--- src/rtl/alu_sequencer.sv ---
// alu_sequencer: steps commands through an external combinational ALU.
// Opcodes 0-6 go to the ALU unchanged in a single EXEC cycle. Opcode 7
// (SUB, A-B) runs as two ALU passes: NEG computes -B into T, then ADD
// computes A+T. The result and flags are held until the consumer takes them.
module alu_sequencer #(
  parameter int W = 16
) (
  input  logic         clk,
  input  logic         rst_n,
  input  logic         cmd_valid,
  output logic         cmd_ready,
  input  logic [2:0]   cmd_op,
  input  logic [W-1:0] cmd_a,
  input  logic [W-1:0] cmd_b,
  input  logic         cmd_cin,
  output logic [2:0]   alu_opc,
  output logic [W-1:0] alu_a,
  output logic [W-1:0] alu_b,
  output logic         alu_c,
  input  logic [W-1:0] alu_w,
  input  logic         alu_zer,
  input  logic         alu_neg,
  output logic         rsp_valid,
  input  logic         rsp_ready,
  output logic [W-1:0] rsp_w,
  output logic         rsp_zer,
  output logic         rsp_neg
);

  localparam logic [2:0] OPC_NEG = 3'b000;
  localparam logic [2:0] OPC_ADD = 3'b010;
  localparam logic [2:0] OPC_NOP = 3'b111;
  localparam logic [2:0] OP_SUB  = 3'd7;

  typedef enum logic [2:0] {
    S_IDLE,
    S_EXEC,
    S_NEG,
    S_ADD,
    S_RESP
  } state_e;

  state_e         state_q, state_d;
  logic [2:0]     op_q;
  logic [W-1:0]   a_q, b_q, t_q;
  logic           cin_q;
  logic [W-1:0]   rsp_w_q;
  logic           rsp_zer_q, rsp_neg_q;
  logic           accept;

  assign cmd_ready = (state_q == S_IDLE);
  assign accept    = cmd_valid && cmd_ready;
  assign rsp_valid = (state_q == S_RESP);
  assign rsp_w     = rsp_w_q;
  assign rsp_zer   = rsp_zer_q;
  assign rsp_neg   = rsp_neg_q;

  // State register; reset lands in IDLE immediately, abandoning any operation.
  always_ff @(posedge clk or negedge rst_n) begin
    if (!rst_n) begin
      state_q <= S_IDLE;
    end else begin
      // NOTE: non-blocking assignments for all clocked state so every
      // register samples the pre-edge values regardless of block order.
      state_q <= state_d;
    end
  end

  // Next-state logic and ALU drive, both decoded from the current state.
  always_comb begin
    // NOTE: every output of this block gets a default first, so no path
    // leaves a signal unassigned and no latch is inferred.
    state_d = state_q;
    alu_opc = OPC_NOP;
    alu_a   = '0;
    alu_b   = '0;
    alu_c   = 1'b0;
    unique case (state_q)
      S_IDLE: begin
        if (accept) state_d = (cmd_op == OP_SUB) ? S_NEG : S_EXEC;
      end
      S_EXEC: begin
        alu_opc = op_q;
        alu_a   = a_q;
        alu_b   = b_q;
        alu_c   = cin_q;
        state_d = S_RESP;
      end
      S_NEG: begin
        alu_opc = OPC_NEG;
        alu_a   = b_q;
        state_d = S_ADD;
      end
      S_ADD: begin
        alu_opc = OPC_ADD;
        alu_a   = a_q;
        alu_b   = t_q;
        state_d = S_RESP;
      end
      S_RESP: begin
        if (rsp_ready) state_d = S_IDLE;
      end
      default: state_d = S_IDLE;
    endcase
  end

  // Datapath: capture the command on accept, -B in NEG, result in EXEC/ADD.
  always_ff @(posedge clk or negedge rst_n) begin
    if (!rst_n) begin
      // NOTE: the operand registers are reset too; they are few flops and
      // this keeps the ALU drive and response fully defined out of reset.
      op_q      <= OPC_NOP;
      a_q       <= '0;
      b_q       <= '0;
      cin_q     <= 1'b0;
      t_q       <= '0;
      rsp_w_q   <= '0;
      rsp_zer_q <= 1'b0;
      rsp_neg_q <= 1'b0;
    end else begin
      if (accept) begin
        op_q  <= cmd_op;
        a_q   <= cmd_a;
        b_q   <= cmd_b;
        cin_q <= cmd_cin;
      end
      if (state_q == S_NEG) t_q <= alu_w;
      if (state_q == S_EXEC || state_q == S_ADD) begin
        rsp_w_q   <= alu_w;
        rsp_zer_q <= alu_zer;
        rsp_neg_q <= alu_neg;
      end
    end
  end

endmodule

--- config.mk ---
export PLATFORM = ihp-sg13g2
export DESIGN_NAME = alu_sequencer
export DESIGN_NICKNAME = d
export VERILOG_FILES = /design/src/rtl/alu_sequencer.sv
export SDC_FILE = /design/constraint.sdc
export NUM_CORES = 1
export LEC_CHECK = 0
export ABC_AREA = 1
export BUFFER_PORTS_ARGS = -buffer_cell sg13g2_buf_2
export CAP_MARGIN = 20
export CELL_PAD_IN_SITES_DETAIL_PLACEMENT = 0
export CELL_PAD_IN_SITES_GLOBAL_PLACEMENT = 1
export CORE_ASPECT_RATIO = 1.4
export CORE_MARGIN = 20
export CORE_UTILIZATION = 43
export DETAILED_ROUTE_END_ITERATION = 12
export PLACE_DENSITY = 0.86
export SLEW_MARGIN = 0
export SYNTH_ARGS = -nofsm -noshare
export SYNTH_HDL_FRONTEND = slang
export SYNTH_SLANG_ARGS = --single-unit
--- constraint.sdc ---
create_clock -name clk -period 2.5 [get_ports clk]
set_input_delay 0.25 -clock clk [delete_from_list [all_inputs] [get_ports clk]]
set_output_delay 0.25 -clock clk [all_outputs]
set_load 0.02 [all_outputs]
## Word level (Yosys, flattened, before mapping)

Index checks and enable logic that the tools add are counted.

| word-level totals | value |
|---|---|
| input bits | 58 |
| flip-flop bits (word level) | 73 |
| output and inout port bits | 56 |

| operators by class | value |
|---|---|
| eq/ne operators | 7 |
| multiplexer cells | 8 |
| reductions and logical operators | 5 |

Operators by type and width:

| kind | number |
|---|---|
| $pmux 16 s2 | 2 |
| $pmux 3 s4 | 1 |
| $pmux 3 s3 | 1 |
| $eq 3x2->1 const B | 2 |
| $eq 3x3->1 const B | 2 |
| $mux 3 | 2 |
| $ne 2x1->1 const B | 2 |
| $eq 3x1->1 const B | 1 |
| $logic_not 3->1 | 1 |
| $mux 2 | 1 |
| $reduce_and 2->1 | 1 |
| $reduce_or 2->1 | 1 |
| $logic_and 1x1->1 | 1 |
| $logic_or 1x1->1 | 1 |
| $mux 1 | 1 |

## Longest topological paths before layout

Gate-level depths: netlist (run 1).

| depth | value |
|---|---|
| depth in word-level cells | 4 |
| depth in mapped cells | 7 |
| gate-level depth less buffers | 5 |

## Worst setup path before layout (run 1)

No wires, ideal clock.

| timing | value |
|---|---|
| kind | register to output |
| from | register state_q[2] |
| to | output alu_b[10] |
| arrival time | 838 ps |
| stages on the path, launching flop included | 8 |
| path slack | 1,412 ps |
| cell sequence | dfrbpq_1 inv_2 nand2_1 buf_4 nor2_1 inv_2 buf_4 o21ai_1 |

| on the way | value |
|---|---|
| word-level cells in the longest chain between the ends | 2 |
| elaborated cells between the ends (all ways) | 3 |
| classes of those cells | 2 x eq/ne; 1 x mux |

Ends and longest elaborated chain:

| element | RTL line | RTL |
|---|---|---|
| from (decl) | 43 | `state_e state_q, state_d;` |
| from (signal assigned) | 65 | `state_q <= state_d;` |
| $eq 3x2->1 or $eq 3x1->1 (tied branches) | 78 | `unique case (state_q)` |
| $pmux 16 s2 (*) | 78 |  |
| to (decl) | 18 | `output logic [W-1:0] alu_b,` |

Mark *: on every way between the ends. The rest lies on a longest branch, timed or not.

## Worst setup path in the final report (run 1)

| timing | value |
|---|---|
| from | register state_q[2] |
| to | output alu_b[1] |

Same word-level chain as after synthesis.

==> qor.csv, run 1 <==
metric,value,unit
outcome,"complete, but fails checks",
failing checks,max-fanout violations,
Mapped Avg Cell Area,15.53,sq um
Nets,608,
Clock Pin Slew Worst Setup and Hold Paths,0.03,ns
share of power burned in registers,54.5,%
max-fanout violation count,1,
Post-CTS Setup Bufs,0,
endpoints failing hold,0,
RePlAce Congestion,0.5451,
CTS H-Tree Depth,4,
leakage,413.3,nW
DRC Markers,0,
HP Start,cmd_a[14],
Clk network pwr share,17.3,%
Mapped Cells,397,
path category of the worst min-delay check,input pin to register,
die footprint,25660,sq um
Core ar.,13720,sq um
IO Pins,114,
grt ovf,0,
Die Width,141.2,microns
Switching Fraction,28.76,%
post-cts resize count,0,
beginning of the critical path,state_q[2],
number of max-cap violations,0,
first-pass GRT wire length,21070,microns
Routed Metal3 length,5725,microns
CTS sink cnt,73,
Num CTS Buffers,17,
"Cell Area, Synth",6167,sq um
final wirelength,13770,microns
slew at the pin with the worst max-slew slack,0.3016,ns
IO buf count,113,
Tot GR Track Use,7.662,%
Sw Pwr,0.001335,W
CTS tree,built,
maximum VDD drop,7012,uV
Clock Tree Root,buf_4,
Layout area overhead,24.45,%
layout cell share with drive strength beyond 1,24.14,%
post-synthesis sequential area ratio,57.99,%
routed length per placed instance,24.82,microns
vias in the first global route,3098,
crit end category,primary output,
Power Density,604.9,nW/um^2
syn_nets,455,
DR vias/cell,5.339,
r2r startpoint,state_q[1],
combinational power share,28.2,%
max-slew violation total from the final report,0,
setup TNS,0,ns
Tmin final,2.058,ns
num tapcells,0,
Site Rows,36,
P_int,0.003307,W
Post-DP HPWL,11460,microns
Startpoint Class,register,
CTS Buffer Depth,2,
Syn. warnings,1,
R2R cell count,8,
max frequency,485.9,MHz
DR vias,2963,
DRT Metal2 WL,7690,microns
Antenna Cells,0,
worst hold stages,3,
clock latency on the worst-skew pair,0.34,ns
largest net degree at the start of global routing,17,
WL Metal4,357,microns
Chip Height,181.7,microns
post-route insts no fill,555,
DP Cell Count,531,
initial DRC count,148,
final setup fails,0,
DR pass1 iterations,4,
Max-slew headroom,87.97,%
initial antenna violation count,0,
CP Data Arrival Time,1.81,ns
synthesized flop and latch total,73,
Initial Utilization,44.96,%
hold buffers post-CTS,0,
DRT antenna net count,0,
critical path class,register to primary output,
CP required,2.25,ns
final worst-path cycle share,82.32,%
crit-path max FO,8,
worst clock skew,0.003205,ns
RSZ-0062 raised after global routing,false,
post-synth cell types,18,
## flip-flops by register name (all words and copies together) (netlist names)
signal and count:
a_q 16, b_q 16, cin_q 1, op_q 3
rsp_neg 1, rsp_w 16, rsp_zer 1, state_q 3
t_q 16
## area by class of cell
| cell class | instances | area [sq um] |
|---|---|---|
| timing repair buffer | 156 | 1337 |
| multi-input combinational | 263 | 2114 |
| inverter | 39 | 217.7 |
| clock inverter | 7 | 38.10 |
| fill | 804 | 6042 |
| sequential | 73 | 3576 |
| clock buffer | 17 | 391.9 |
## placed cells by master, fill, tap and decap left out
master,Yosys,layout
a21oi_1,17,17
buf_1,9,43
buf_2,4,113
buf_4,6,1
buf_8,3,16
dfrbpq_1,73,73
inv_1,36,43
inv_2,3,3
mux2_1,2,2
nand2_1,142,142
nand2b_1,3,3
nand3_1,18,18
nand3b_1,1,1
nor2_1,24,24
nor2b_1,2,2
nor3_1,2,2
nor3_2,1,1
o21ai_1,51,51
## synth_stat cells
library cell / count / area [sq um]
buf_8: 3 / 70.76
nor3_1: 2 / 18.14
mux2_1: 2 / 36.29
inv_1: 36 / 196.0
a21oi_1: 17 / 154.2
inv_2: 3 / 21.77
dfrbpq_1: 73 / 3576
buf_1: 9 / 65.32
nor2b_1: 2 / 18.14
nand3_1: 18 / 163.3
nand3b_1: 1 / 12.70
nand2b_1: 3 / 27.22
nand2_1: 142 / 1031
o21ai_1: 51 / 462.7
buf_2: 4 / 36.29
nor3_2: 1 / 16.33
buf_4: 6 / 87.09
nor2_1: 24 / 174.2
## path summary, 6_finish.rpt
kind / endpoint / slack, ns
worst min register to register: a_q[12] / 0.29
max in group asynchronous: a_q[6] / 1.67
worst max register to register: b_q[3] / 0.86
min in group asynchronous: rsp_zer / 0.10
worst max-delay path: alu_b[1] / 0.44
worst min-delay path: a_q[14] / 0.07
## worst max-delay path: stages (launching register included)
cell and delay, ns:
dfrbpq_1 0.22, inv_2 0.06, nand2_1 0.20, inv_1 0.15
buf_1 0.16, buf_1 0.16, buf_1 0.17, nand3_1 0.12
o21ai_1 0.07, buf_2 0.13
## logic make-up (layout without fill, tap and decap cells)
logic type	after synthesis	in the layout	share of synthesized area [%]
buffers and inverters	61	219	7.738
AO/OA/AOI/OAI	68	68	10.00
AND/OR/NAND/NOR	193	193	23.68
flip-flops	73	73	57.99
multiplexers	2	2	0.5884
## stage by stage
step / cell area [sq um] / total power [W] / hold WS (ns) / worst slack (ns) / util, %
4_1_cts: 7675 / 0.004681 / 0.06202 / 0.4180 / 55.95
5_1_grt: 7675 / 0.004917 / 0.04718 / 0.2220 / 55.95
6_report: 7675 / 0.004643 / 0.07498 / 0.4420 / 55.95
2_1_floorplan: 6167 / 0.003350 / 0.2630 / 1.412 / -
3_3_place_gp: 7245 / 0.003827 / 0.2749 / 0.9454 / 52.82
3_5_place_dp: 7245 / 0.003866 / 0.2781 / 0.7952 / 52.82
## layer usage
layer | track usage (%) | share of wire [%] | vias to the layer above
Metal1 | - | - | 1621
Metal2 | 20.49 | 56 | 1286
Metal3 | 11.21 | 42 | 56
Metal4 | 0 | 2.6 | 0
Metal5 | 0 | 0 | -
## power by group through the flow
stage          Combinational, W  Sequential [W]  Clock, W
2_1_floorplan          0.000784         0.00257         0
3_3_place_gp            0.00129         0.00253         0
3_5_place_dp            0.00132         0.00254         0
4_1_cts                 0.00133         0.00253  0.000816
5_1_grt                 0.00148         0.00257  0.000866
6_report                0.00131         0.00253  0.000805
Power figures use the tool's default switching activity.
==> run 2, diff against run 1 <==
--- a/config.mk
+++ b/config.mk
@@ -12,9 +12,9 @@
 export CELL_PAD_IN_SITES_GLOBAL_PLACEMENT = 1
 export CORE_ASPECT_RATIO = 1.4
 export CORE_MARGIN = 20
-export CORE_UTILIZATION = 43
+export CORE_UTILIZATION = 36
 export DETAILED_ROUTE_END_ITERATION = 12
-export PLACE_DENSITY = 0.86
+export PLACE_DENSITY = 0.77
 export SLEW_MARGIN = 0
 export SYNTH_ARGS = -nofsm -noshare
 export SYNTH_HDL_FRONTEND = slang
==> constraint.sdc (replaced) <==
create_clock -name clk -period 1.71 [get_ports clk]
set_input_delay 0.171 -clock clk [delete_from_list [all_inputs] [get_ports clk]]
set_output_delay 0.171 -clock clk [all_outputs]
set_load 0.02 [all_outputs]
==> run 2 against run 1 <==
Effect of this change:
- the flow still finishes with violations (max-fanout violations)
- hold slack lost 0.034 ns
- critical path depth is 1 lower
- die area rose by 14%
- sequential power rose by 46%
- register-to-register slack lost 0.45 ns
- critical endpoint is now alu_a[9]
==> qor.csv, run 2 (synthesis gave the netlist of run 1 again) <==
metric,value,unit,change
outcome,"complete, but fails checks",,unchanged
failing checks,max-fanout violations,,unchanged
Power Density,941.4,nW/um^2,was 604.9 nW/um^2
Antenna Cells,0,,unchanged
grt ovf,0,,unchanged
"commonest non-fill, non-tap cell in the layout",nand2_1,,unchanged
leakage,579.4,nW,was 413.3 nW
final worst-path cycle share,90.18,%,
largest net degree at the start of global routing,17,,unchanged
endpoints failing hold,0,,unchanged
clock latency on the worst-skew pair,0.30,ns,was 0.34 ns
CP Data Arrival Time,1.37,ns,was 1.81 ns
IO buf count,113,,unchanged
reg-to-reg critical path endpoint,rsp_w[14],,was b_q[3]
Initial Utilization,36.95,%,was 44.96%
GRT busiest layer,Metal2,,unchanged
Clock Tree Root,buf_8,,was buf_4
Max-slew headroom,90.74,%,was 87.97%
RSZ-0062 raised after global routing,false,,unchanged
critical path class,register to primary output,,unchanged
Tot GR Track Use,6.505,%,was 7.662%
Num CTS Buffers,17,,unchanged
R2R Setup Slk,0.41,ns,was 0.86 ns
Metal4 usage,0,%,unchanged
Die Width,150.6,microns,was 141.2 microns
RePlAce Congestion,0.5377,,was 0.5451
routed length per placed instance,24.34,microns,was 24.82 microns
most frequent cells in the layout,"nand2_1, buf_2, dfrbpq_1, o21ai_1, buf_1",,"was nand2_1, buf_2, dfrbpq_1, o21ai_1"
crit end category,primary output,,unchanged
Chip Height,194.9,microns,was 181.7 microns
DP Cell Count,533,,was 531
die footprint,29350,sq um,was 25660 sq um
worst setup margin,0.1680,ns,was 0.4420 ns
r2r startpoint,state_q[2],,was state_q[1]
initial antenna violation count,0,,unchanged
hold buffers post-CTS,0,,unchanged
worst hold stages,3,,unchanged
max-fanout violation count,1,,unchanged
crit-path max FO,8,,unchanged
setup TNS,0,ns,unchanged
Post-DP HPWL,11220,microns,was 11460 microns
max frequency,648.5,MHz,
vias in the first global route,3160,,was 3098
layout cell share with drive strength beyond 1,24.42,%,was 24.14%
DR pass1 iterations,4,,unchanged
num tapcells,0,,unchanged
final setup fails,0,,unchanged
maximum VDD drop,9181,uV,was 7012 uV
Post-CTS Setup Bufs,0,,unchanged
CTS Buffer Depth,2,,unchanged
slew at the pin with the worst max-slew slack,0.2323,ns,was 0.3016 ns
final wirelength,13560,microns,was 13770 microns
number of max-cap violations,0,,unchanged
CTS sink cnt,73,,unchanged
Site Rows,40,,was 36
Startpoint Class,register,,unchanged
CTS tree,built,,unchanged
Global Route Metal2 Usage,16.30,%,was 20.49%
Metal3 Use GR,10.25,%,was 11.21%
Nets,610,,was 608
Clock Pin Slew Worst Setup and Hold Paths,0.03,ns,about the same
Core ar.,16690,sq um,was 13720 sq um
max-slew violation total from the final report,0,,unchanged
post-route insts no fill,557,,was 555
DRT antenna net count,0,,unchanged
DR vias,2918,,was 2963
HP Start,cmd_a[2],,was cmd_a[14]
hold endpoint,a_q[2],,was a_q[14]
CTS H-Tree Depth,4,,unchanged
final core occ,48.24,%,was 55.95%
Layout area overhead,30.57,%,was 24.45%
Setup WS pre-CTS,0.3112,ns,was 0.7952 ns
IO Pins,114,,unchanged
DRC Markers,0,,unchanged
first-pass GRT wire length,20740,microns,was 21070 microns
"Power, Total",0.007581,W,was 0.004643 W
worst clock skew,0.004622,ns,was 0.003205 ns
path category of the worst min-delay check,input pin to register,,unchanged
DR vias/cell,5.239,,was 5.339
CP required,1.54,ns,was 2.25 ns
initial DRC count,100,,was 148
R2R cell count,8,,unchanged
Tmin final,1.542,ns,
run 2: report_power, final:
part,internal [W],total [W],switching (W)
Combinational,0.000703,0.00191,0.00121
Clock,0.00141,0.00197,0.000562
Sequential,0.00342,0.00370,0.000275
Total,0.00554,0.00758,0.00204
run 2: timing repair:
item                                   4_1_cts  5_1_grt
endpoints found under the hold margin        0        0
resized for setup                            1        1
setup endpoints to repair                    1        8
run 2: layer usage:
layer	part of all wire [%]	routed length, microns	up-vias
Metal2	55	7433	1254
Metal5	0.074	10	-
Metal4	1.5	208	2
Metal3	44	5908	37
Metal1	-	-	1625
run 2: how the worst max path moves through the flow:
stage,from,to,slack [ns],cells past startpoint
after floorplan,state_q[0],a_q[0],0.70,6
after global placement,state_q[2],alu_a[13],0.41,8
after detailed placement,state_q[2],alu_a[9],0.31,8
after CTS,state_q[2],alu_a[9],0.06,8
after global routing,state_q[2],alu_a[12],0.003,8
final,state_q[2],alu_a[9],0.17,8
run 2: worst max-delay path: stages, from the launching register on:
cell and delay [ns]:
dfrbpq_1 0.22, inv_2 0.07, nand2_2 0.12, inv_2 0.09, buf_1 0.17, buf_1 0.16, nand2_1 0.08, o21ai_1 0.05
buf_2 0.12
run 2: layout make-up:
cell class | count | area [sq um]
fillers | 1045 | 8640
clock inverters | 7 | 38.10
inverters | 39 | 219.5
clock buffers | 17 | 749.3
multi-input cells | 263 | 2117
repair buffers | 158 | 1352
flip-flops and latches | 73 | 3576
run 2: stage by stage:
stage / cell area (sq um) / hold slack [ns]
6_report: 8052 / 0.04137
5_1_grt: 8052 / 0.02657
3_3_place_gp: 7259 / 0.2748
3_5_place_dp: 7259 / 0.2787
2_1_floorplan: 6167 / 0.2630
4_1_cts: 8049 / 0.02582
==> run 3, diff against run 2 <==
--- a/config.mk
+++ b/config.mk
@@ -5,14 +5,13 @@
 export SDC_FILE = /design/constraint.sdc
 export NUM_CORES = 1
 export LEC_CHECK = 0
-export ABC_AREA = 1
 export BUFFER_PORTS_ARGS = -buffer_cell sg13g2_buf_2
 export CAP_MARGIN = 20
 export CELL_PAD_IN_SITES_DETAIL_PLACEMENT = 0
 export CELL_PAD_IN_SITES_GLOBAL_PLACEMENT = 1
 export CORE_ASPECT_RATIO = 1.4
 export CORE_MARGIN = 20
-export CORE_UTILIZATION = 36
+export CORE_UTILIZATION = 38
 export DETAILED_ROUTE_END_ITERATION = 12
 export PLACE_DENSITY = 0.77
 export SLEW_MARGIN = 0
==> run 3 against run 2 <==
Effect of this change:
- the flow still finishes with violations (max-fanout violations)
- critical endpoint is now alu_a[13]
- largest cell class unchanged
- largest power group unchanged
- register-to-register slack about the same
- via count decreased by 18%
- non-clock buffer count decreased by 10
- hold slack got worse by 0.018 ns
- synthesized cell count decreased by 28%
- design area decreased by 2.3%
- critical path depth decreased by 3
- sequential power increased by 2%
- maximum frequency increased by 2.7%
- area after synthesis decreased by 1.1%
==> qor.csv, run 3 <==
metric,value,unit,change
grt ovf,0,,unchanged
Commonest cells post-synth,"dfrbpq_1, mux2_1, nand2_1, a21oi_1, inv_1",,"was nand2_1, dfrbpq_1, o21ai_1, inv_1, nor2_1"
Site Rows,38,,was 40
Num CTS Buffers,17,,unchanged
Post-DP HPWL,10710,microns,was 11220 microns
hold buffers post-CTS,0,,unchanged
RePlAce Congestion,0.5437,,was 0.5377
Seq. cell area,3576,sq um,unchanged
multi-input logic area,2119,sq um,was 2117 sq um
worst clock skew,0.005613,ns,was 0.004622 ns
Synth area leaders,"dfrbpq_1, mux2_1, nand2_1",,"was dfrbpq_1, nand2_1, o21ai_1"
Core ar.,15310,sq um,was 16690 sq um
initial DRC count,95,,was 100
share of power burned in registers,48.9,%,was 48.8%
Metal4 usage,0,%,unchanged
Syn. warnings,1,,unchanged
failing checks,max-fanout violations,,unchanged
Global Route Metal2 Usage,17.54,%,was 16.30%
combinational power share,25.5,%,was 25.2%
worst setup margin,0.2084,ns,was 0.1680 ns
Mapped Cells,285,,was 397
final core occ,51.42,%,was 48.24%
Startpoint Class,register,,unchanged
crit end category,primary output,,unchanged
DR vias/cell,5.446,,was 5.239
Hold Worst Slack,0.02376,ns,was 0.04137 ns
final wirelength,12850,microns,was 13560 microns
post-cts resize count,0,,was 1
fillers,864,,was 1045
clock latency on the worst-skew pair,0.29,ns,was 0.30 ns
post-synth cell types,20,,was 18
number of max-cap violations,0,,unchanged
maximum VDD drop,7034,uV,was 9181 uV
Initial Utilization,39.85,%,was 36.95%
Tmin final,1.502,ns,was 1.542 ns
setup TNS,0,ns,unchanged
die footprint,27930,sq um,was 29350 sq um
most frequent cells in the layout,"buf_2, dfrbpq_1, mux2_1, nand2_1, buf_1",,"was nand2_1, buf_2, dfrbpq_1, o21ai_1, buf_1"
syn_nets,343,,was 455
final setup fails,0,,unchanged
DR pass1 iterations,4,,unchanged
Setup WS pre-CTS,0.4149,ns,was 0.3112 ns
Sw Pwr,0.001866,W,was 0.002045 W
post-synthesis sequential area ratio,58.63,%,was 57.99%
CTS sink cnt,73,,unchanged
first-pass GRT wire length,19010,microns,was 20740 microns
Antenna Cells,0,,unchanged
Nets,492,,was 610
Post-CTS Setup Bufs,0,,unchanged
crit-path max FO,8,,unchanged
Switching Fraction,24.08,%,was 26.97%
"Cell Area, Synth",6100,sq um,was 6167 sq um
Power Density,984.2,nW/um^2,was 941.4 nW/um^2
P_int,0.005881,W,was 0.005536 W
leakage,521.7,nW,was 579.4 nW
CTS Buffer Depth,2,,unchanged
DRC Markers,0,,unchanged
R2R Setup Slk,0.42,ns,was 0.41 ns
num tapcells,0,,unchanged
path category of the worst min-delay check,input pin to register,,unchanged
Yosys top cell by area,dfrbpq_1,,unchanged
IO Pins,114,,unchanged
"commonest non-fill, non-tap cell in the layout",buf_2,,was nand2_1
Clock Tree Root,buf_8,,unchanged
CTS H-Tree Depth,4,,unchanged
largest net degree at the start of global routing,17,,unchanged
GRT busiest layer,Metal2,,unchanged
Post-DP Area,7083,sq um,was 7259 sq um
CP Data Arrival Time,1.33,ns,was 1.37 ns
Layout area overhead,29.03,%,was 30.57%
top-area cell type share of the netlist area,58.63,%,was 57.99%
Max-slew headroom,90.22,%,was 90.74%
endpoints failing hold,0,,unchanged
Clk network pwr share,25.6,%,was 26.0%
RSZ-0062 raised after global routing,false,,unchanged
Metal3 Use GR,9.289,%,was 10.25%
Die Width,147.1,microns,was 150.6 microns
routed length per placed instance,29.27,microns,was 24.34 microns
critical path class,register to primary output,,unchanged
slew at the pin with the worst max-slew slack,0.2451,ns,was 0.2323 ns
outcome,"complete, but fails checks",,unchanged
Clock Pin Slew Worst Setup and Hold Paths,0.03,ns,about the same
Mapped Avg Cell Area,21.40,sq um,was 15.53 sq um
CP required,1.54,ns,about the same
initial antenna violation count,0,,unchanged
design area,7871,sq um,was 8052 sq um
vias in the first global route,2580,,was 3160
max frequency,666.0,MHz,was 648.5 MHz
top_reg_cell synth,dfrbpq_1,,unchanged
Chip Height,189.9,microns,was 194.9 microns
max-fanout violation count,1,,unchanged
Tot GR Track Use,6.463,%,was 6.505%
DRT antenna net count,0,,unchanged
final worst-path cycle share,87.81,%,was 90.18%
most instantiated library cell after synthesis,dfrbpq_1,,was nand2_1
IO buf count,113,,unchanged
layout cell share with drive strength beyond 1,30.75,%,was 24.42%
DR vias,2391,,was 2918
CTS tree,built,,unchanged
max-slew violation total from the final report,0,,unchanged
synthesized flop and latch total,73,,unchanged
run 3: cell types whose count changed after synthesis, moves of 3 or more:
| cell | previous run | this run |
|---|---|---|
| mux2_1 | 2 | 67 |
| o21ai_1 | 51 | 18 |
| buf_4 | 6 | 0 |
| a21oi_1 | 17 | 25 |
| inv_1 | 36 | 19 |
| nand2_1 | 142 | 49 |
| nor2_1 | 24 | 2 |
| nand3_1 | 18 | 2 |
| inv_2 | 3 | 0 |
| buf_16 | 0 | 3 |
run 3: power groups by stage:
stage	combinational [W]	clock, W	sequential [W]
final	0.00198	0.00198	0.00379
after global routing	0.00215	0.00207	0.00387
after CTS	0.00201	0.00202	0.00381
after detailed placement	0.00200	0	0.00382
after global placement	0.00198	0	0.00381
after floorplan	0.00135	0	0.00383
run 3: area by class of cell:
class / instances / area share [%]
clock inverter: 7 / 0.4841
clock buffer: 17 / 9.521
timing repair buffer: 148 / 16.32
multi-input combinational: 175 / 26.92
sequential: 73 / 45.44
inverter: 19 / 1.314
run 3: critical path, stage by stage (launching register included):
cell      delay [ns]
dfrbpq_1        0.24
nor2b_1         0.24
buf_1           0.24
nand2_1         0.11
o21ai_1         0.07
buf_2           0.14
run 3: kinds of logic (layout without fill, tap and decap cells):
family                 Yosys count  after routing  synth area share, %
AO/OA/AOI/OAI                   44             44                6.603
buffers and inverters           37            191                6.633
flip-flops                      73             73                58.63
multiplexers                    67             67                19.93
AND/OR/NAND/NOR                 64             64                8.209
run 3: metrics by stage:
step	power (W)	cells
5_1_grt	0.008090	439
3_5_place_dp	0.005821	415
6_report	0.007747	439
2_1_floorplan	0.005175	285
3_3_place_gp	0.005791	415
4_1_cts	0.007834	439
run 3: final timing paths:
check,startpoint,to,depth (start not counted)
worst max-delay path,state_q[2],alu_a[13],5
worst min-delay path,rsp_ready,state_q[2],2
worst max register to register,state_q[0],a_q[9],5
worst min register to register,op_q[2],op_q[2],2
max in group asynchronous,rst_n,rsp_zer,3
min in group asynchronous,rst_n,a_q[3],1
run 3: per-layer routing:
metal	wire (microns)	vias to the layer above
Metal4	245	0
Metal1	-	1321
Metal2	7598	1048
Metal5	0	-
Metal3	5007	22
